The PDK used here is ASAP7 with modified .lib files: the timing, capacitance and power values were changed, while the .lef, .gds and wire RC files are unchanged. All results below are for the modified .lib, and differ from what the original PDK gives.

**config.mk**
```make
export PLATFORM = asap7
export DESIGN_NAME = axi_dma_arbiter
export DESIGN_NICKNAME = d
export VERILOG_FILES = /design/src/rtl/axi_dma_arbiter.sv
export SDC_FILE = /design/constraint.sdc
export NUM_CORES = 1
export LEC_CHECK = 0
export ABC_AREA = 1
export BC_NLDM_LIB_FILES = /design/modified/asap7sc7p5t_AO_RVT_FF_nldm_211120.lib /design/modified/asap7sc7p5t_INVBUF_RVT_FF_nldm_220122.lib /design/modified/asap7sc7p5t_OA_RVT_FF_nldm_211120.lib /design/modified/asap7sc7p5t_SIMPLE_RVT_FF_nldm_211120.lib /design/modified/asap7sc7p5t_SEQ_RVT_FF_nldm_220123.lib
export BUFFER_PORTS_ARGS = -buffer_cell BUFx2_ASAP7_75t_R
export CORE_AREA = 0.5 0.5 20.9 21.1
export CORNER = BC
export CTS_CLUSTER_DIAMETER = 10
export DETAILED_ROUTE_END_ITERATION = 10
export DIE_AREA = 0 0 21.4 21.6
export PLACE_DENSITY = 0.7
export RECOVER_POWER = 25
export SLEW_MARGIN = 0
export SYNTH_ARGS = -nofsm -noshare
export SYNTH_HDL_FRONTEND = slang
export SYNTH_SLANG_ARGS = --single-unit
```
**constraint.sdc**
```tcl
# times in ps, capacitances in fF
create_clock -name clk -period 1280 [get_ports clk]
set_input_delay 64 -clock clk [delete_from_list [all_inputs] [get_ports clk]]
set_output_delay 64 -clock clk [all_outputs]
set_load 0.5 [all_outputs]
```
**src/rtl/axi_dma_arbiter.sv**
```systemverilog
// axi_dma_arbiter: shares one axi_dma transfer engine between C_NUM_REQ
// requesters. One descriptor is granted, latched, issued to the DMA and
// completed with a one-cycle done/error pulse back to its owner.
// Optional build macro AXI_DMA_ARB_FIXED_PRIO_EN selects fixed priority
// (lowest index wins); when undefined the grant is round-robin.
module axi_dma_arbiter #(
  parameter int C_NUM_REQ          = 4,
  parameter int C_AXI_ADDR_WIDTH_H = 64,
  parameter int C_AXI_ADDR_WIDTH_F = 32,
  parameter int C_LEN_WIDTH        = 24,
  localparam int PW = (C_NUM_REQ > 1) ? $clog2(C_NUM_REQ) : 1
) (
  input  logic                                    clk,
  input  logic                                    rst,
  input  logic [C_NUM_REQ-1:0]                    req_valid,
  output logic [C_NUM_REQ-1:0]                    req_ready,
  input  logic [C_NUM_REQ-1:0]                    req_dir,
  input  logic [C_NUM_REQ*C_AXI_ADDR_WIDTH_H-1:0] req_host_addr,
  input  logic [C_NUM_REQ*C_AXI_ADDR_WIDTH_F-1:0] req_fpga_addr,
  input  logic [C_NUM_REQ*C_LEN_WIDTH-1:0]        req_len,
  output logic [C_NUM_REQ-1:0]                    done_valid,
  output logic [C_NUM_REQ-1:0]                    done_error,
  output logic                                    cmd_valid,
  input  logic                                    cmd_ready,
  output logic                                    cmd_dir,
  output logic [C_AXI_ADDR_WIDTH_H-1:0]           cmd_host_addr,
  output logic [C_AXI_ADDR_WIDTH_F-1:0]           cmd_fpga_addr,
  output logic [C_LEN_WIDTH-1:0]                  cmd_len,
  input  logic                                    cmd_done,
  input  logic                                    cmd_error,
  output logic                                    busy,
  output logic [PW-1:0]                           owner
);

  typedef enum logic [1:0] {IDLE, ISSUE, WAIT, RESP} state_t;

  state_t                        r_state;
  logic [PW-1:0]                 r_owner;
  logic                          r_error;
  logic                          r_busy;
  logic                          r_cmd_valid;
  logic                          r_cmd_dir;
  logic [C_AXI_ADDR_WIDTH_H-1:0] r_cmd_host_addr;
  logic [C_AXI_ADDR_WIDTH_F-1:0] r_cmd_fpga_addr;
  logic [C_LEN_WIDTH-1:0]        r_cmd_len;
  logic [C_NUM_REQ-1:0]          r_done_valid;
  logic [C_NUM_REQ-1:0]          r_done_error;

  logic [PW-1:0]                 w_grant;
  logic                          w_found;
  logic                          w_handshake;
  logic [C_LEN_WIDTH-1:0]        w_sel_len;

`ifdef AXI_DMA_ARB_FIXED_PRIO_EN
  // Fixed priority: scan downwards so the lowest valid index is the last write.
  always_comb begin
    w_grant = '0;
    w_found = 1'b0;
    for (int i = C_NUM_REQ - 1; i >= 0; i--) begin
      if (req_valid[i]) begin
        w_grant = PW'(i);
        w_found = 1'b1;
      end
    end
  end
`else
  logic [PW-1:0] r_rr_ptr;
  logic [PW-1:0] w_idx;

  // Round-robin: first valid requester at or after the pointer, wrapping.
  always_comb begin
    w_grant = '0;
    w_found = 1'b0;
    w_idx   = '0;
    for (int i = 0; i < C_NUM_REQ; i++) begin
      w_idx = PW'((int'(r_rr_ptr) + i) % C_NUM_REQ);
      if (!w_found && req_valid[w_idx]) begin
        w_grant = w_idx;
        w_found = 1'b1;
      end
    end
  end

  // Pointer moves to the slot after the winner so it gets lowest priority next.
  always_ff @(posedge clk or posedge rst) begin
    if (rst) begin
      r_rr_ptr <= '0;
    end else if (w_handshake) begin
      r_rr_ptr <= (int'(w_grant) == C_NUM_REQ - 1) ? '0 : PW'(int'(w_grant) + 1);
    end
  end
`endif

  assign w_handshake = (r_state == IDLE) && w_found;
  assign w_sel_len   = req_len[int'(w_grant)*C_LEN_WIDTH +: C_LEN_WIDTH];

  // Ready goes only to the winner, only in IDLE, and is forced low during reset.
  always_comb begin
    req_ready = '0;
    if (w_handshake && !rst) begin
      req_ready[w_grant] = 1'b1;
    end
  end

  // Sequencer: grant/latch, issue to DMA, wait for completion, pulse the owner.
  always_ff @(posedge clk or posedge rst) begin
    if (rst) begin
      r_state         <= IDLE;
      r_owner         <= '0;
      r_error         <= 1'b0;
      r_busy          <= 1'b0;
      r_cmd_valid     <= 1'b0;
      r_cmd_dir       <= 1'b0;
      r_cmd_host_addr <= '0;
      r_cmd_fpga_addr <= '0;
      r_cmd_len       <= '0;
      r_done_valid    <= '0;
      r_done_error    <= '0;
    end else begin
      r_done_valid <= '0;
      r_done_error <= '0;
      case (r_state)
        IDLE: begin
          if (w_handshake) begin
            r_owner         <= w_grant;
            r_busy          <= 1'b1;
            r_cmd_dir       <= req_dir[w_grant];
            r_cmd_host_addr <= req_host_addr[int'(w_grant)*C_AXI_ADDR_WIDTH_H +: C_AXI_ADDR_WIDTH_H];
            r_cmd_fpga_addr <= req_fpga_addr[int'(w_grant)*C_AXI_ADDR_WIDTH_F +: C_AXI_ADDR_WIDTH_F];
            r_cmd_len       <= w_sel_len;
            if (w_sel_len != '0) begin
              r_state     <= ISSUE;
              r_cmd_valid <= 1'b1;
              r_error     <= 1'b0;
            end else begin
              r_state               <= RESP;
              r_error               <= 1'b1;
              r_done_valid[w_grant] <= 1'b1;
              r_done_error[w_grant] <= 1'b1;
            end
          end
        end
        ISSUE: begin
          if (cmd_ready) begin
            r_cmd_valid <= 1'b0;
            r_state     <= WAIT;
          end
        end
        WAIT: begin
          if (cmd_done) begin
            r_error               <= cmd_error;
            r_done_valid[r_owner] <= 1'b1;
            r_done_error[r_owner] <= cmd_error;
            r_state               <= RESP;
          end
        end
        RESP: begin
          r_busy  <= 1'b0;
          r_state <= IDLE;
        end
        default: begin
          r_state <= IDLE;
        end
      endcase
    end
  end

  assign cmd_valid     = r_cmd_valid;
  assign cmd_dir       = r_cmd_dir;
  assign cmd_host_addr = r_cmd_host_addr;
  assign cmd_fpga_addr = r_cmd_fpga_addr;
  assign cmd_len       = r_cmd_len;
  assign done_valid    = r_done_valid;
  assign done_error    = r_done_error;
  assign busy          = r_busy;
  assign owner         = r_owner;

endmodule

```
**asap7_excerpts/config.mk**
```make
# From asap7/config.mk (excerpt)
# A value set with ?= is a default, which the design's own settings replace.
export DONT_USE_CELLS          = *x1p*_ASAP7* *xp*_ASAP7*
export DONT_USE_CELLS          += SDF* ICG*
export IO_PLACER_H             ?= M4
export IO_PLACER_V             ?= M5
export MIN_ROUTING_LAYER       ?= M2
export MIN_CLK_ROUTING_LAYER   ?= M4
export MAX_ROUTING_LAYER       ?= M7
```
**asap7_excerpts/tech.lef**
```lef
# From asap7/lef/asap7_tech_1x_201209.lef (excerpt)
LAYER M2
  TYPE ROUTING ;
  DIRECTION HORIZONTAL ;
  WIDTH 0.018 ;
  PITCH 0.045 0.036 ;
END M2
LAYER M3
  TYPE ROUTING ;
  DIRECTION VERTICAL ;
  PITCH 0.036 ;
  WIDTH 0.018 ;
END M3
LAYER M4
  TYPE ROUTING ;
  DIRECTION HORIZONTAL ;
  PITCH 0.048 ;
  WIDTH 0.024 ;
END M4
LAYER M5
  TYPE ROUTING ;
  DIRECTION VERTICAL ;
  PITCH 0.048 ;
  WIDTH 0.024 ;
END M5
LAYER M6
  TYPE ROUTING ;
  DIRECTION HORIZONTAL ;
  PITCH 0.064 ;
  WIDTH 0.032 ;
END M6
LAYER M7
  TYPE ROUTING ;
  DIRECTION VERTICAL ;
  PITCH 0.064 ;
  WIDTH 0.032 ;
  TYPE ROUTING ;
  DIRECTION VERTICAL ;
END M7
# From asap7/lef/asap7sc7p5t_28_R_1x_220121a.lef (excerpt)
SITE asap7sc7p5t
  CLASS CORE ;
  SIZE 0.054 BY 0.270 ;
END asap7sc7p5t
```
**asap7_excerpts/setRC.tcl**
```tcl
# From asap7/setRC.tcl (excerpt)
# Resistance in kohm and capacitance in fF, per um of wire. Final timing uses extracted values instead.
set_layer_rc -layer M2 -resistance 4.62311E-02 -capacitance 1.84542E-01
set_layer_rc -layer M3 -resistance 3.63251E-02 -capacitance 1.53955E-01
set_layer_rc -layer M4 -resistance 2.03083E-02 -capacitance 1.89434E-01
set_layer_rc -layer M5 -resistance 1.93005E-02 -capacitance 1.71593E-01
set_layer_rc -layer M6 -resistance 1.18619E-02 -capacitance 1.76146E-01
set_layer_rc -layer M7 -resistance 1.25311E-02 -capacitance 1.47030E-01
set_wire_rc -signal -resistance 3.23151E-02 -capacitance 1.73323E-01
set_wire_rc -clock -resistance 5.13971E-02 -capacitance 1.44549E-01
```
**asap7_excerpts/modified/cells.lib**
```liberty
/* modified .lib (not the original values) */
/* An excerpt, not the whole library; the values are the modified ones that the flow read. Cells:
   for some kinds of gate, the type with the most total area after synthesis of run 1. It also
   covers part of the worst setup path after synthesis of run 1. Some of that path's arcs have their
   delay table, with only the index points near the path's slews and loads. The other tables are
   samples, cut to their first index points. Units and nominal conditions, the same in each file,
   are given once. Everything else is left out. */
/* /design/modified/asap7sc7p5t_AO_RVT_FF_nldm_211120.lib (modified) */
library (asap7sc7p5t_AO_RVT_FF_nldm_211120) {
  delay_model : table_lookup;
  capacitive_load_unit (1,ff);
  leakage_power_unit : "1pW";
  time_unit : "1ps";
  voltage_unit : "1V";
  input_threshold_pct_fall : 50;
  input_threshold_pct_rise : 50;
  nom_voltage : 0.77;
  output_threshold_pct_fall : 50;
  output_threshold_pct_rise : 50;
  slew_lower_threshold_pct_fall : 10;
  slew_lower_threshold_pct_rise : 10;
  slew_upper_threshold_pct_fall : 90;
  slew_upper_threshold_pct_rise : 90;
  lu_table_template (delay_template_7x7_x1) {
    variable_1 : input_net_transition;
    variable_2 : total_output_net_capacitance;
  }
  power_lut_template (power_template_7x7_x1) {
    variable_1 : input_transition_time;
    variable_2 : total_output_net_capacitance;
  }
  cell (AO22x1_ASAP7_75t_R) {
    area : 0.13122;
    leakage_power () {
      value : 61.8147;
    }
    pin (Y) {
      direction : output;
      function : "(A1 * A2) + (B1 * B2)";
      timing () {
        related_pin : "A1";
        timing_sense : positive_unate;
        timing_type : combinational;
        cell_rise (delay_template_7x7_x1) {
          index_1 ("5, 10");
          index_2 ("0.72, 1.44, 2.88");
          values ( \
            "10.1046, 11.7204, 14.5086", \
            "10.7308, 12.3444, 15.1325" \
          );
        }
      }
      internal_power () {
        related_pin : "B2";
        when : "(!A1 * !A2 * B1)";
        rise_power (power_template_7x7_x1) {
          index_1 ("5, 10, 20");
          index_2 ("0.72, 1.44, 2.88");
          values ( \
            "0.179355, 0.186689, 0.194645", \
            "0.173269, 0.180176, 0.188228", \
            "0.167878, 0.172497, 0.179045" \
          );
        }
      }
    }
    pin (A1) {
      direction : input;
      capacitance : 0.510599;
    }
    pin (A2) {
      direction : input;
      capacitance : 0.554844;
    }
    pin (B1) {
      direction : input;
      capacitance : 0.540568;
    }
    pin (B2) {
      direction : input;
      capacitance : 0.573339;
    }
  }
}
/* /design/modified/asap7sc7p5t_INVBUF_RVT_FF_nldm_220122.lib (modified) */
library (asap7sc7p5t_INVBUF_RVT_FF_nldm_211120) {
  lu_table_template (delay_template_7x7_x1) {
    variable_1 : input_net_transition;
    variable_2 : total_output_net_capacitance;
  }
  cell (BUFx2_ASAP7_75t_R) {
    area : 0.0729;
    leakage_power () {
      value : 94.8067;
    }
    pin (Y) {
      direction : output;
      function : "A";
      timing () {
        related_pin : "A";
        timing_sense : positive_unate;
        timing_type : combinational;
        cell_rise (delay_template_7x7_x1) {
          index_1 ("5, 10, 20");
          index_2 ("1.44, 2.88");
          values ( \
            "13.0897, 15.4487", \
            "14.6625, 17.0155", \
            "17.4499, 19.7882" \
          );
        }
      }
    }
    pin (A) {
      direction : input;
      capacitance : 0.617435;
    }
  }
  cell (INVx1_ASAP7_75t_R) {
    area : 0.04374;
    leakage_power () {
      value : 38.4871;
    }
    pin (Y) {
      direction : output;
      function : "!A";
      timing () {
        related_pin : "A";
        timing_sense : negative_unate;
        timing_type : combinational;
        cell_rise (delay_template_7x7_x1) {
          index_1 ("5, 10");
          index_2 ("11.52, 23.04, 46.08");
          values ( \
            "38.6526, 73.3813, 142.666", \
            "40.5599, 75.1884, 144.575" \
          );
        }
      }
    }
    pin (A) {
      direction : input;
      capacitance : 0.799948;
    }
  }
}
/* /design/modified/asap7sc7p5t_OA_RVT_FF_nldm_211120.lib (modified) */
library (asap7sc7p5t_OA_RVT_FF_nldm_211120) {
  lu_table_template (delay_template_7x7_x1) {
    variable_1 : input_net_transition;
    variable_2 : total_output_net_capacitance;
  }
  power_lut_template (power_template_7x7_x1) {
    variable_1 : input_transition_time;
    variable_2 : total_output_net_capacitance;
  }
  cell (OA22x2_ASAP7_75t_R) {
    area : 0.1458;
    leakage_power () {
      value : 104.138;
    }
    pin (Y) {
      direction : output;
      function : "(A1 * B1) + (A1 * B2) + (A2 * B1) + (A2 * B2)";
      timing () {
        related_pin : "A1";
        timing_sense : positive_unate;
        timing_type : combinational;
        cell_rise (delay_template_7x7_x1) {
          index_1 ("5, 10");
          index_2 ("1.44, 2.88");
          values ( \
            "11.9061, 13.7028", \
            "12.8527, 14.6694" \
          );
        }
      }
      internal_power () {
        related_pin : "B2";
        when : "(!A1 * A2 * !B1)";
        rise_power (power_template_7x7_x1) {
          index_1 ("5, 10, 20");
          index_2 ("1.44, 2.88, 5.76");
          values ( \
            "0.381785, 0.398543, 0.41825", \
            "0.371574, 0.387671, 0.407585", \
            "0.362656, 0.370731, 0.380411" \
          );
        }
      }
    }
    pin (A1) {
      direction : input;
      capacitance : 0.647463;
    }
    pin (A2) {
      direction : input;
      capacitance : 0.688566;
    }
    pin (B1) {
      direction : input;
      capacitance : 0.596995;
    }
    pin (B2) {
      direction : input;
      capacitance : 0.655298;
    }
  }
}
/* /design/modified/asap7sc7p5t_SIMPLE_RVT_FF_nldm_211120.lib (modified) */
library (asap7sc7p5t_SIMPLE_RVT_FF_nldm_250407) {
  lu_table_template (delay_template_7x7) {
    variable_1 : input_net_transition;
    variable_2 : total_output_net_capacitance;
  }
  cell (AND3x1_ASAP7_75t_R) {
    area : 0.08748;
    cell_leakage_power : 43.848;
    leakage_power () {
      value : 43.848;
    }
    pin (Y) {
      direction : output;
      function : "(A * B * C)";
      timing () {
        related_pin : "B";
        timing_sense : positive_unate;
        timing_type : combinational;
        cell_rise (delay_template_7x7) {
          index_1 ("160, 320");
          index_2 ("0.72, 1.44");
          values ( \
            "20.0167, 21.8518", \
            "24.7494, 26.8563" \
          );
        }
      }
    }
    pin (A) {
      direction : input;
      capacitance : 0.601056;
    }
    pin (B) {
      direction : input;
      capacitance : 0.563451;
    }
    pin (C) {
      direction : input;
      capacitance : 0.593784;
    }
  }
  cell (NAND2x1_ASAP7_75t_R) {
    area : 0.08748;
    cell_leakage_power : 48.195;
    leakage_power () {
      value : 48.195;
    }
    pin (Y) {
      direction : output;
      function : "(!A) + (!B)";
      timing () {
        related_pin : "A";
        timing_sense : negative_unate;
        timing_type : combinational;
        cell_rise (delay_template_7x7) {
          index_1 ("5, 10, 20");
          index_2 ("0.72, 1.44, 2.88");
          values ( \
            "6.2815, 7.90333, 11.0559", \
            "7.60912, 9.24064, 12.4147", \
            "9.95838, 11.8996, 15.1988" \
          );
        }
      }
    }
    pin (A) {
      direction : input;
      capacitance : 1.28399;
    }
    pin (B) {
      direction : input;
      capacitance : 1.28585;
    }
  }
  cell (NOR2x1_ASAP7_75t_R) {
    area : 0.08748;
    cell_leakage_power : 59.176;
    leakage_power () {
      value : 59.176;
    }
    pin (Y) {
      direction : output;
      function : "(!A * !B)";
      timing () {
        related_pin : "A";
        timing_sense : negative_unate;
        timing_type : combinational;
        cell_rise (delay_template_7x7) {
          index_1 ("5, 10");
          index_2 ("0.72, 1.44");
          values ( \
            "7.13901, 9.12662", \
            "8.42133, 10.4724" \
          );
        }
      }
    }
    pin (A) {
      direction : input;
      capacitance : 1.29643;
    }
    pin (B) {
      direction : input;
      capacitance : 1.31399;
    }
  }
  cell (OR5x1_ASAP7_75t_R) {
    area : 0.11664;
    cell_leakage_power : 43.5613;
    leakage_power () {
      value : 43.5613;
    }
    pin (Y) {
      direction : output;
      function : "(A) + (B) + (C) + (D) + (E)";
      timing () {
        related_pin : "A";
        timing_sense : positive_unate;
        timing_type : combinational;
        cell_rise (delay_template_7x7) {
          index_1 ("5, 10, 20");
          index_2 ("0.72, 1.44, 2.88");
          values ( \
            "12.0656, 14.2213, 18.1332", \
            "13.5945, 15.7499, 19.6712", \
            "16.1235, 18.3021, 22.2391" \
          );
        }
      }
    }
    pin (A) {
      direction : input;
      capacitance : 0.799949;
    }
    pin (B) {
      direction : input;
      capacitance : 0.736694;
    }
    pin (C) {
      direction : input;
      capacitance : 0.733868;
    }
    pin (D) {
      direction : input;
      capacitance : 0.734441;
    }
    pin (E) {
      direction : input;
      capacitance : 0.791925;
    }
  }
  cell (TIEHIx1_ASAP7_75t_R) {
    area : 0.04374;
    cell_leakage_power : 0.648635;
    leakage_power () {
      value : 0.648635;
    }
    pin (H) {
      direction : output;
      function : "1";
    }
  }
  cell (XNOR2x2_ASAP7_75t_R) {
    area : 0.16038;
    cell_leakage_power : 132.754;
    leakage_power () {
      value : 132.754;
    }
    pin (Y) {
      direction : output;
      function : "(A * B) + (!A * !B)";
      timing () {
        related_pin : "A";
        timing_sense : non_unate;
        timing_type : combinational;
        cell_rise (delay_template_7x7) {
          index_1 ("5, 10");
          index_2 ("1.44, 2.88, 5.76");
          values ( \
            "17.8324, 19.7823, 23.2832", \
            "18.826, 20.7806, 24.278" \
          );
        }
      }
    }
    pin (A) {
      direction : input;
      capacitance : 1.27704;
    }
    pin (B) {
      direction : input;
      capacitance : 1.19692;
    }
  }
}
/* /design/modified/asap7sc7p5t_SEQ_RVT_FF_nldm_220123.lib (modified) */
library (asap7sc7p5t_SEQ_RVT_FF_nldm_220123) {
  lu_table_template (delay_template_7x7) {
    variable_1 : input_net_transition;
    variable_2 : total_output_net_capacitance;
  }
  power_lut_template (passive_power_template_7x1) {
    variable_1 : input_transition_time;
  }
  cell (DFFASRHQNx1_ASAP7_75t_R) {
    area : 0.37908;
    leakage_power () {
      value : 249.779;
    }
    pin (QN) {
      direction : output;
      function : "IQN";
      timing () {
        related_pin : "CLK";
        timing_sense : non_unate;
        timing_type : rising_edge;
        cell_rise (delay_template_7x7) {
          index_1 ("5, 10");
          index_2 ("0.72, 1.44, 2.88");
          values ( \
            "34.7273, 38.0473, 43.5271", \
            "36.1515, 39.4809, 44.9634" \
          );
        }
      }
    }
    pin (CLK) {
      direction : input;
      capacitance : 0.62894;
      internal_power () {
        when : "(!D * !RESETN * !SETN * !QN)";
        rise_power (passive_power_template_7x1) {
          index_1 ("5, 10, 20");
          values ( \
            "0.54858, 0.540642, 0.532954" \
          );
        }
      }
    }
    pin (D) {
      direction : input;
      capacitance : 0.779286;
    }
    pin (RESETN) {
      direction : input;
      capacitance : 1.00364;
    }
    pin (SETN) {
      direction : input;
      capacitance : 1.45558;
    }
    ff (IQN,IQNN) {
      clear : "!SETN";
      clocked_on : "CLK";
      next_state : "!D";
      preset : "!RESETN";
    }
  }
}
```
(results with the modified .lib)
# Cells and area after synthesis of run 1, for the excerpt's cell types
# cell count area_um2
set synth_cells_by_type {}
lappend synth_cells_by_type {DFFASRHQNx1 137 51.934}
lappend synth_cells_by_type {AO22x1 126 16.534}
lappend synth_cells_by_type {OA22x2 52 7.582}
lappend synth_cells_by_type {INVx1 163 7.130}
lappend synth_cells_by_type {AND3x1 63 5.511}
lappend synth_cells_by_type {BUFx2 73 5.322}
lappend synth_cells_by_type {NAND2x1 13 1.137}
lappend synth_cells_by_type {NOR2x1 7 0.612}
lappend synth_cells_by_type {OR5x1 4 0.467}
lappend synth_cells_by_type {XNOR2x2 1 0.160}
lappend synth_cells_by_type {TIEHIx1 1 0.044}
lappend synth_cells_by_type {{types not in the excerpt (23)} 462 50.491}
lappend synth_cells_by_type {{all cells} 1102 146.923}

# Worst setup path after synthesis of run 1, arc by arc
# Ideal clock, no wire load.
dict set report synth_path_start {
  kind {input port to output port}
  port_arrival_ps 64.0
}
# cell pins edge_in_out input_slew_ps load_cap_fF cell_delay_ps t_out_ps
set synth_path_arcs {}
lappend synth_path_arcs {INVx1 {A -> Y} {fall -> rise} 0.0 139.75 422.0 486.0}
lappend synth_path_arcs {AND3x1 {B -> Y} {rise -> rise} 950.8 0.50 42.4 528.5}
dict set report synth_path_end {
  arrival_ps 528.5
  required_time_ps 1216.0
  slack_ps 687.5
}

(results with the modified .lib)
==> summary.md, run 1 <==
| Metric | Value |
|---|---|
| Max Transition Viols Final | 50 |
| I/O Pins | 630 |
| GRT Util Overall | 0.122 |
| Setup TNS | 0 ps |
| Die height | about 22 um |
| Worst setup path start | r_rr_ptr[0] |
| Clock Tree Root | BUFx4 |
| Row count | 76 |
| Total die area | approximately 460 um^2 |
| Sequential fraction of the synthesis area | 0.353 |
| Max frequency | 1.72 GHz |
| M4 routed WL | ~750 um |
| R2R depth | 13 |
| Antenna cell count | 0 |
| Pre-CTS WS | between 700 and 800 ps |
| Data arrival, critical path | between 500 and 600 ps |
| Setup WS post-layout | 698 ps |
| Global routing M3 resource utilization | 0.236 |
| CP peak stage delay | between 60 and 70 ps |
| RR Startpoint | r_rr_ptr[0] |
| PortBufs | roughly 630 |
| Crit. End Element | output port |
| Area share of fa/ha/maj cells after synthesis | 0 |
| Top Usage Layer GRT | M2 |
| Vias in the first global route | around 13000 |
| Worst rel slew slack | -0.337 |
| First-pass DRT Iterations | 4 |
| R2R Path End | cmd_host_addr[44] |
| CP endpoint | req_ready[2] |
| Post-CTS Resized | 0 |
| CP top delay family | simple AND/OR/NAND/NOR gates |
| Xor/xnor share of the synthesized area | 0.00218 |
| Largest net degree at the start of global routing | slightly below 90 |
| Failing checks | capacitance limit, slew limit |
| TritonCTS clock tree | done |
| Number of buffers created by CTS | 17 |
| Starting Density | 0.352 |
| Number of distinct library cells after synthesis | 34 |
| M2 wire length | around 1.5 mm |
| Tmin final | slightly below 600 ps |
| Simple-gate share of the synthesized area | 0.0761 |
| Nets@finish | 2290 |
| Vias | between 10000 and 15000 |
| Hold Buf Count CTS | 0 |
| Syn Inst Count | between 1000 and 1500 |
| WHS | between 10 and 15 ps |
| Crit-path cells | INVx5, NOR2x1, OAI21x1, NAND2x1, NAND2x2, NAND2x2, AND2x2, INVx1, AND2x2, BUFx3, AND3x1, BUFx2 |
| Max_cap viols | 1 |
| GRT M4 Usage | 0.0621 |
| Final core utilization | 0.480 |
| Detail Placement HPWL | 3.70 mm |
| GR Overflow Total | 0 |
| Slew @ Worst Pin | ~430 ps |
| Critical path class | flip-flop to output port |
| Cell Area, Synth | 147 um^2 |
| CTS HTree Levels | 4 |
| # setup viols final | 0 |
| Min-Delay Path Class | input pin to flip-flop |
| Seq cells post-synth | roughly 140 |
| DR WL M3 | 2.21 mm |
| Wire length per cell | between 2 and 2.5 um |
| CP Depth | 12 |
| Fraction of layout cells with a size suffix above 1 | 0.449 |
| Skew final | between 10 and 15 ps |
| M2 GRT Util | 0.263 |
| Worst path buffer plus inverter count | 4 |
| Clock Latency Late Sink | a little over 70 ps |
| Die W | 21.4 um |
| Startpoint class of the critical path | flip-flop |
| Status | finished, violations left |
| Post-DR vias/cell | approximately 7.3 |
| First-pass GRT wire length | around 7.1 mm |
| Core area | between 400 and 500 um^2 |
| Post-CTS setup buffer count | 0 |
| RSZ-0062 raised after global routing | false |
| Routed WL | roughly 4.8 mm |
| DR iter-0 viols | between 200 and 300 |
| DR DRC count | 0 |
| WP data required | 1216 ps |
| Fin. Hold Viols | 0 |
| Area Overhead vs Synth | 36.5% |
| Crit share post-route | 0.454 |
| Routability congestion estimate | roughly 0.61 |
| Critical Path Slowest Stage Cell | DFFASRHQNx1 |
| Compound-Gate Fraction of Synth Area | 0.458 |
| Avg Cell Area, Syn | about 0.13 um^2 |
| Largest family of logic cells by synthesized area | compound AO/OA/AOI/OAI gates |
| CTS sink cnt | about 140 |
| Bufs on Longest Clock Path | 2 |
| Flop2flop setup slack | about 750 ps |
| Critical-path maximum fanout | 77 |
| Detail Route Antenna Nets | 0 |
| Ys async rst share | 1.00 |
| Ys flop type | DFFASRHQNx1 |
| YS warnings | 1 |
| Reg clk slew, reported paths | between 10 and 15 ps |
sequential cells by signal, summed over array words and instances, names as in the netlist:
register / count
done_valid: 4
r_rr_ptr: 2
r_state: 2
cmd_valid: 1
busy: 1
cmd_dir: 1
owner: 2
done_error: 4
cmd_len: 24
cmd_host_addr: 64
cmd_fpga_addr: 32
layer usage:
metal	part of all wire	up-vias
M5	0.065	0
M6	0	0
M1	-	5206
M2	0.32	7380
M4	0.16	397
M7	0	-
M3	0.46	1295
stage by stage:
step | std cells | instance area (um^2)
floorplan | 1238 | 153
global placement | 1928 | 195
detailed placement | 1930 | 196
CTS | 1960 | 201
global route | 1960 | 200
finish | 1960 | 200
worst register-to-register path, stage by stage, from the launching register on:
cell         delay [ps]
DFFASRHQNx1          71
INVx5                27
NOR2x1               17
OAI21x1              10
NAND2x1              16
NAND2x2              30
NAND2x2             103
AND2x2               33
INVx1                13
AND2x2               23
BUFx3                39
AO22x1              115
OA21x2               12
AO21x1               10
worst min-delay path by stage:
stage | start | end | slack [ps] | cells after the start
after floorplan | cmd_valid | cmd_valid | 34 | 1
after global placement | cmd_valid | cmd_valid | 35 | 1
after detailed placement | cmd_valid | cmd_valid | 35 | 1
after CTS | req_host_addr[235] | cmd_host_addr[43] | 10 | 3
after global routing | req_host_addr[161] | cmd_host_addr[33] | 9 | 3
final | req_fpga_addr[78] | cmd_fpga_addr[14] | 15 | 3
cells in the mapped netlist (2+ instances only):
cell type    count  area [um^2]
BUFx4f           2        0.233
OAI22x1          4        0.583
OA21x2          46         4.69
AOI211x1        32         5.60
AOI21x1         58         6.77
AND2x2          29         2.54
OA22x2          52         7.58
BUFx12f          2        0.525
INVx5            2        0.204
AOI22x1         12         1.75
NOR2x1           7        0.612
OR5x1            4        0.467
BUFx6f           8         1.17
AND3x1          63         5.51
AO21x1         165         14.4
INVx1          163         7.13
BUFx2           73         5.32
NAND2x1         13         1.14
AO221x1         16         2.33
OAI21x1         60         7.00
AO22x1         126         16.5
DFFASRHQNx1    137         51.9
BUFx3           14         1.22
BUFx4            3        0.306
NAND2x2          2        0.292
placed cells by master, fill, tap and decap left out, drive strengths merged:
master,count
AO21,165
OAI21,60
OAI22,4
OA21,46
XNOR2,1
NOR2,8
OA22,52
XOR2,1
AND3,65
DFFASRHQN,137
AND2,29
OR5,4
AO221,16
OR3,1
AOI211,32
INV,173
NAND2,15
OR2,1
AOI22,12
TIEHI,137
AO22,126
AOI21,58
BUF,665
logic make-up after synthesis:
logic type                after synthesis
and+or+nand+nor                       123
DFF                                   137
buffers and inverters                 268
other                                   1
AOI/OAI and AO/OA                     571
xor gates and xnor gates                2
final cells by class:
type / count / area (um^2)
Fill cell: 2270 / 217
Multi-Input combinational cell: 696 / 78.8
Sequential cell: 137 / 51.9
Timing Repair Buffer: 642 / 47.3
Inverter: 166 / 7.42
Tie cell: 137 / 5.99
Tap cell: 152 / 4.43
Clock buffer: 23 / 4.02
Clock inverter: 7 / 0.539
Power of run 1 is not shown: default switching activity piles up to over one toggle a cycle in this logic, so the estimate is an artifact.
==> run 2: changes to the inputs <==
==> constraint.sdc (replaced) <==
# times in ps, capacitances in fF
create_clock -name clk -period 560 [get_ports clk]
set_input_delay 28 -clock clk [delete_from_list [all_inputs] [get_ports clk]]
set_output_delay 28 -clock clk [all_outputs]
set_load 0.5 [all_outputs]
(results with the modified .lib)
==> run 2 against run 1 <==
  * The flow still finishes with violations (capacitance limit, slew limit)
  * Flip-flop and latch count is the same
  * Critical path depth fell by 1
  * Design area is 24% higher
  * Global-route usage rose by 1.2 points
  * Final cell count grew 34%
  * Hold slack worse by 10 ps
  * Clock skew is 6.7 ps lower
  * Register-to-register slack worse by 660 ps
  * Via count grew 26%
  * Core utilization rose by 12 points
==> summary.md, run 2 (synthesis gave the netlist of run 1 again) <==
| Metric | Value |
|---|---|
| Status | finished, violations left |
| Failing checks | capacitance limit, slew limit |
| Core area | 418 um^2 (unchanged) |
| CTS HTree Levels | 4 (unchanged) |
| RSZ-0062 raised after global routing | false |
| Vias in the first global route | 15700 (+18%) |
| First-pass GRT wire length | 7.86 mm (+11%) |
| Critical Path Slowest Stage Cell | DFFASRHQNx1 |
| WP data required | 532 ps (-684 ps) |
| Setup TNS | 0 ps (unchanged) |
| CTS sink cnt | 137 (unchanged) |
| Largest net degree at the start of global routing | 90 (+2.3%) |
| Row count | 76 (unchanged) |
| Routability congestion estimate | 0.597 (-2.0%) |
| Hold Path Depth | 8 (+5) |
| Post-DR vias/cell | 6.84 (-6.1%) |
| Largest register FFs | 64 (unchanged) |
| Crit-path cells | INVx5, NOR2x1, OAI21x1, NAND2x1, NAND2x2, NAND2x2, AND2x2, INVx1, AND2x2, AND3x1, BUFx2 |
| # setup viols final | 0 (unchanged) |
| Clock Latency Late Sink | 68 ps (-4 ps) |
| Antenna cell count | 0 (unchanged) |
| R2R depth | 15 (+2) |
| Worst min-delay path endpoint | r_state[1] |
| Skew final | 4.34 ps (-6.71 ps) |
| Fin. Hold Viols | 0 (unchanged) |
| Data arrival, critical path | 441 ps (-77 ps) |
| Die height | 21.6 um (unchanged) |
| Max_cap viols | 1 (unchanged) |
| Critical-path maximum fanout | 89 (+16%) |
| Max Transition Viols Final | 54 (+8.0%) |
| Crit share post-route | 0.837 |
| Routed WL | 5.68 mm (+18%) |
| Reg clk slew, reported paths | 15 ps (about the same) |
| Max frequency | 2.13 GHz |
| Wire length per cell | 2.16 um (-12%) |
| Bufs on Longest Clock Path | 2 (unchanged) |
| GR Overflow Total | 0 (unchanged) |
| Crit. End Element | output port |
| Post-CTS Resized | 0 (unchanged) |
| I/O Pins | 630 (unchanged) |
| Number of buffers created by CTS | 17 (unchanged) |
| Slew @ Worst Pin | 490 ps (+61.9 ps) |
| PortBufs | 629 (unchanged) |
| Nets@finish | 2960 (+29%) |
| TritonCTS clock tree | done |
| Vias | 18000 (+26%) |
| Worst rel slew slack | -0.530 (-0.193) |
| GRT Util Overall | 0.134 (+0.0122) |
| Clock Tree Root | BUFx4 |
| Detail Route Antenna Nets | 0 (unchanged) |
| Area Overhead vs Synth | 69.7% |
| CP peak stage delay | 70 ps (about the same) |
| Detail Placement HPWL | 3.71 mm (+0.18%) |
| Fraction of layout cells with a size suffix above 1 | 0.598 (+0.149) |
| RR Startpoint | r_rr_ptr[0] |
| Min-Delay Path Class | input pin to flip-flop |
| First-pass DRT Iterations | 4 (unchanged) |
| Worst Min Path Start | req_len[66] |
| DR iter-0 viols | 294 (+13%) |
| Starting Density | 0.352 (unchanged) |
| Critical path class | flip-flop to output port |
| Startpoint class of the critical path | flip-flop |
| Tmin final | 469 ps |
| Flop2flop setup slack | 97 ps (-656 ps) |
| Most common cell after layout, fill and taps aside | BUFx2 |
| R2R Path End | cmd_host_addr[40] |
| DR DRC count | 0 (unchanged) |
| Die W | 21.4 um (unchanged) |
| Most frequent cells in the layout | BUFx2, AO21x1, INVx1 |
| Total die area | 462 um^2 (unchanged) |
## run 2: cell count changes in the layout (fill, tap and decap cells not counted), sizes merged
cell / previous run / this run
INV: 173 / 180
BUF: 665 / 1330
## run 2: layout make-up
type / count / area, um^2
Fill cell: 1959 / 168
Timing Repair Buffer: 1312 / 96.0
Multi-Input combinational cell: 696 / 78.8
Sequential cell: 137 / 51.9
Inverter: 166 / 7.42
Tie cell: 137 / 5.99
Tap cell: 152 / 4.43
Clock buffer: 18 / 3.48
Clock inverter: 14 / 1.21
## run 2: stage by stage
step           hold slack [ps]  area, um^2  utilization  worst slack [ps]  cells
2_1_floorplan             33.7         153            -              39.5   1238
3_3_place_gp              35.1         196        0.469               174   1932
3_5_place_dp              35.1         196        0.469               171   1932
4_1_cts                  -19.3         230        0.550               104   2362
5_1_grt                  0.739         249        0.597              75.0   2632
6_report                  4.69         249        0.597              91.3   2632
## run 2: timing repair
action,CTS,global route
setup buffers,0,0
hold buffers,398,270
hold endpoints to repair,147,93
## run 2: critical path: cells and delay by family (launching register included)
| family | cells | cell delay [ps] |
|---|---|---|
| flops | 1 | 70 |
| buf+inv | 3 | 56 |
| simple gates | 7 | 179 |
| compound gates | 1 | 11 |
## run 2: worst max-delay path by stage
stage	start	to	slack, ps	depth (start not counted)
finish	r_rr_ptr[0]	req_ready[2]	91	11
global route	r_rr_ptr[0]	req_ready[2]	75	11
floorplan	rst	req_ready[0]	40	2
detailed placement	r_rr_ptr[0]	cmd_host_addr[51]	171	12
CTS	r_rr_ptr[0]	req_ready[0]	104	9
global placement	r_rr_ptr[0]	cmd_host_addr[51]	174	12
## run 2: layer usage
layer  global-route usage  wire (um)  vias to the layer above
M4                 0.0616        948                      462
M6                      0          0                        2
M1                      -          -                     6548
M2                  0.276       1620                     9100
M7                      0          1                        -
M5                 0.0504        394                        4
M3                  0.271       2710                     1879
Power of run 2 is left out for the same reason.
==> run 3: changes to the inputs <==
--- a/config.mk
+++ b/config.mk
@@ -8,12 +8,12 @@
 export ABC_AREA = 1
 export BC_NLDM_LIB_FILES = /design/modified/asap7sc7p5t_AO_RVT_FF_nldm_211120.lib /design/modified/asap7sc7p5t_INVBUF_RVT_FF_nldm_220122.lib /design/modified/asap7sc7p5t_OA_RVT_FF_nldm_211120.lib /design/modified/asap7sc7p5t_SIMPLE_RVT_FF_nldm_211120.lib /design/modified/asap7sc7p5t_SEQ_RVT_FF_nldm_220123.lib
 export BUFFER_PORTS_ARGS = -buffer_cell BUFx2_ASAP7_75t_R
-export CORE_AREA = 0.5 0.5 20.9 21.1
+export CORE_AREA = 0.5 0.5 20.8 21
 export CORNER = BC
 export CTS_CLUSTER_DIAMETER = 10
 export DETAILED_ROUTE_END_ITERATION = 10
-export DIE_AREA = 0 0 21.4 21.6
-export PLACE_DENSITY = 0.7
+export DIE_AREA = 0 0 21.3 21.5
+export PLACE_DENSITY = 0.73
 export RECOVER_POWER = 25
 export SLEW_MARGIN = 0
 export SYNTH_ARGS = -nofsm -noshare
==> constraint.sdc (replaced) <==
# times in ps, capacitances in fF
create_clock -name clk -period 400 [get_ports clk]
set_input_delay 20 -clock clk [delete_from_list [all_inputs] [get_ports clk]]
set_output_delay 20 -clock clk [all_outputs]
set_load 0.5 [all_outputs]
(results with the modified .lib)
==> run 3 against run 2 <==
  * The flow still finishes with violations (capacitance limit, slew limit)
  * Design area increased by 4.0%
  * Routed wire length up 7.3%
  * Final cell count increased by 4.8%
  * Critical endpoint is now cmd_host_addr[40]
==> summary.md, run 3 (synthesis gave the netlist of run 1 again) <==
| Metric | Value |
|---|---|
| TritonCTS clock tree | done |
| Crit share post-route | 0.960 |
| PortBufs | 629 (unchanged) |
| CTS sink cnt | 137 (unchanged) |
| Data arrival, critical path | 447 ps (+6 ps) |
| CP endpoint | cmd_host_addr[40] |
| DR DRC count | 0 (unchanged) |
| Setup TNS | 0 ps (unchanged) |
| Largest register FFs | 64 (unchanged) |
| DR iter-0 viols | 378 (+29%) |
| Largest net degree at the start of global routing | 78 (-13%) |
| Worst setup path start | r_rr_ptr[0] |
| Antenna cell count | 0 (unchanged) |
| Skew final | 4.43 ps (+0.0894 ps) |
| Clock Latency Late Sink | 67 ps (about the same) |
| Max_cap viols | 1 (unchanged) |
| # setup viols final | 0 (unchanged) |
| Number of buffers created by CTS | 17 (unchanged) |
| Nets@finish | 3089 (+4.4%) |
| Failing checks | capacitance limit, slew limit |
| Crit. End Element | flip-flop |
| Wire length per cell | 2.21 um (+2.4%) |
| Detail Route Antenna Nets | 0 (unchanged) |
| CTS HTree Levels | 4 (unchanged) |
| Clock Tree Root | BUFx4 |
| Max Transition Viols Final | 40 (-26%) |
| Flop2flop setup slack | 16 ps (-82 ps) |
| First-pass GRT wire length | 7.86 mm (about the same) |
| Startpoint class of the critical path | flip-flop |
| Routed WL | 6.09 mm (+7.3%) |
| Post-Layout Cell Count | 2758 (+4.8%) |
| Cell Count Post-Placement | 1939 (+0.36%) |
| Post-CTS Resized | 0 (unchanged) |
| Post-DR vias/cell | 6.76 (-1.2%) |
| RR Startpoint | r_rr_ptr[0] |
| # fillers | 1699 (-13%) |
| Total die area | 458 um^2 (-0.93%) |
| I/O Pins | 630 (unchanged) |
| Status | finished, violations left |
| Slew @ Worst Pin | 358 ps (-131 ps) |
| Area Overhead vs Synth | 76.5% |
| Tmin final | between 300 and 400 ps |
| Post-route design area | 259 um^2 (+4.0%) |
| Critical path class | flip-flop to flip-flop |
| RSZ-0062 raised after global routing | false |
| Fin. Hold Viols | 0 (unchanged) |
| Die W | 21.3 um (-0.47%) |
| GR Overflow Total | 0 (unchanged) |
| Fraction of layout cells with a size suffix above 1 | 0.618 (+0.0197) |
| Vias | 18600 (+3.6%) |
| Critical-path maximum fanout | 53 (-40%) |
| Max frequency | ~2.6 GHz |
| WHS | 2.87 ps (-1.81 ps) |
| Core area | 410 um^2 (-1.8%) |
| Die height | 21.5 um (-0.46%) |
| Routability congestion estimate | 0.621 (+4.0%) |
| R2R depth | 15 (unchanged) |
| Bufs on Longest Clock Path | 2 (unchanged) |
| Detail Placement HPWL | 3.81 mm (+2.8%) |
| First-pass DRT Iterations | 4 (unchanged) |
| GRT Util Overall | 0.134 (-0.000233) |
| Reg clk slew, reported paths | 14 ps (about the same) |
| Placed inst area | 197 um^2 (+0.62%) |
| WP data required | 463 ps (-69 ps) |
| Worst rel slew slack | -0.120 (+0.410) |
| Most common cell after layout, fill and taps aside | BUFx2 |
| R2R Path End | cmd_host_addr[40] |
| Starting Density | 0.358 (+0.00659) |
| Row count | 75 (-1.3%) |
| Most frequent cells in the layout | BUFx2, AO21x1, INVx1 |
| Min-Delay Path Class | input pin to flip-flop |
| Vias in the first global route | 15600 (-1.0%) |
==> run 3: stage by stage <==
stage | util | setup WS, ps
2_1_floorplan | - | 118
3_3_place_gp | 0.481 | 74.0
3_5_place_dp | 0.481 | 67.0
4_1_cts | 0.563 | 21.9
5_1_grt | 0.632 | 11.2
6_report | 0.632 | 15.9
==> run 3: area by class of cell <==
type                       count  area [um^2]  share of cell area
multi-input combinational    696         78.8               0.304
sequential                   137         51.9               0.200
tap                          150         4.37              0.0169
timing repair buffer        1441          106               0.409
clock buffer                  24         4.14              0.0160
tie                          137         5.99              0.0231
clock inverter                 7        0.510             0.00197
inverter                     166         7.42              0.0286
==> run 3: worst min-delay path by stage <==
| stage | start | to | depth (start not counted) | slack (ps) |
|---|---|---|---|---|
| floorplan | cmd_done | r_state[1] | 2 | 26 |
| detailed placement | cmd_valid | cmd_valid | 1 | 36 |
| global route | req_host_addr[95] | cmd_host_addr[31] | 6 | -0.1 |
| global placement | cmd_valid | cmd_valid | 1 | 35 |
| CTS | req_host_addr[133] | cmd_host_addr[5] | 4 | -25 |
| finish | req_host_addr[224] | cmd_host_addr[32] | 6 | 3 |
==> run 3: critical path, stage by stage (launching register included) <==
cell	delay [ps]
DFFASRHQNx1	69
INVx5	29
NOR2x1	14
OAI21x1	11
NAND2x1	13
NAND2x2	12
NAND2x2	6
AND2x2	20
AND2x2	33
BUFx6f	28
AO22x1	25
BUFx2	14
OA21x2	11
BUFx2	13
AO21x1	10
BUFx2	13
==> run 3: metal layers <==
metal | vias up | wire length (um) | part of all wire | global-route usage
M7 | - | 0 | 0 | 0
M1 | 6805 | - | - | -
M3 | 2011 | 3020 | 0.50 | 0.267
M5 | 0 | 369 | 0.061 | 0.0393
M6 | 0 | 0 | 0 | 0
M2 | 9331 | 1690 | 0.28 | 0.290
M4 | 492 | 1010 | 0.17 | 0.0620
==> run 3: repair_timing <==
item,4_1_cts,5_1_grt
hold buffers,397,391
hold endpoints to repair,170,112
setup buffers,0,0
Power of run 3 is left out for the same reason.
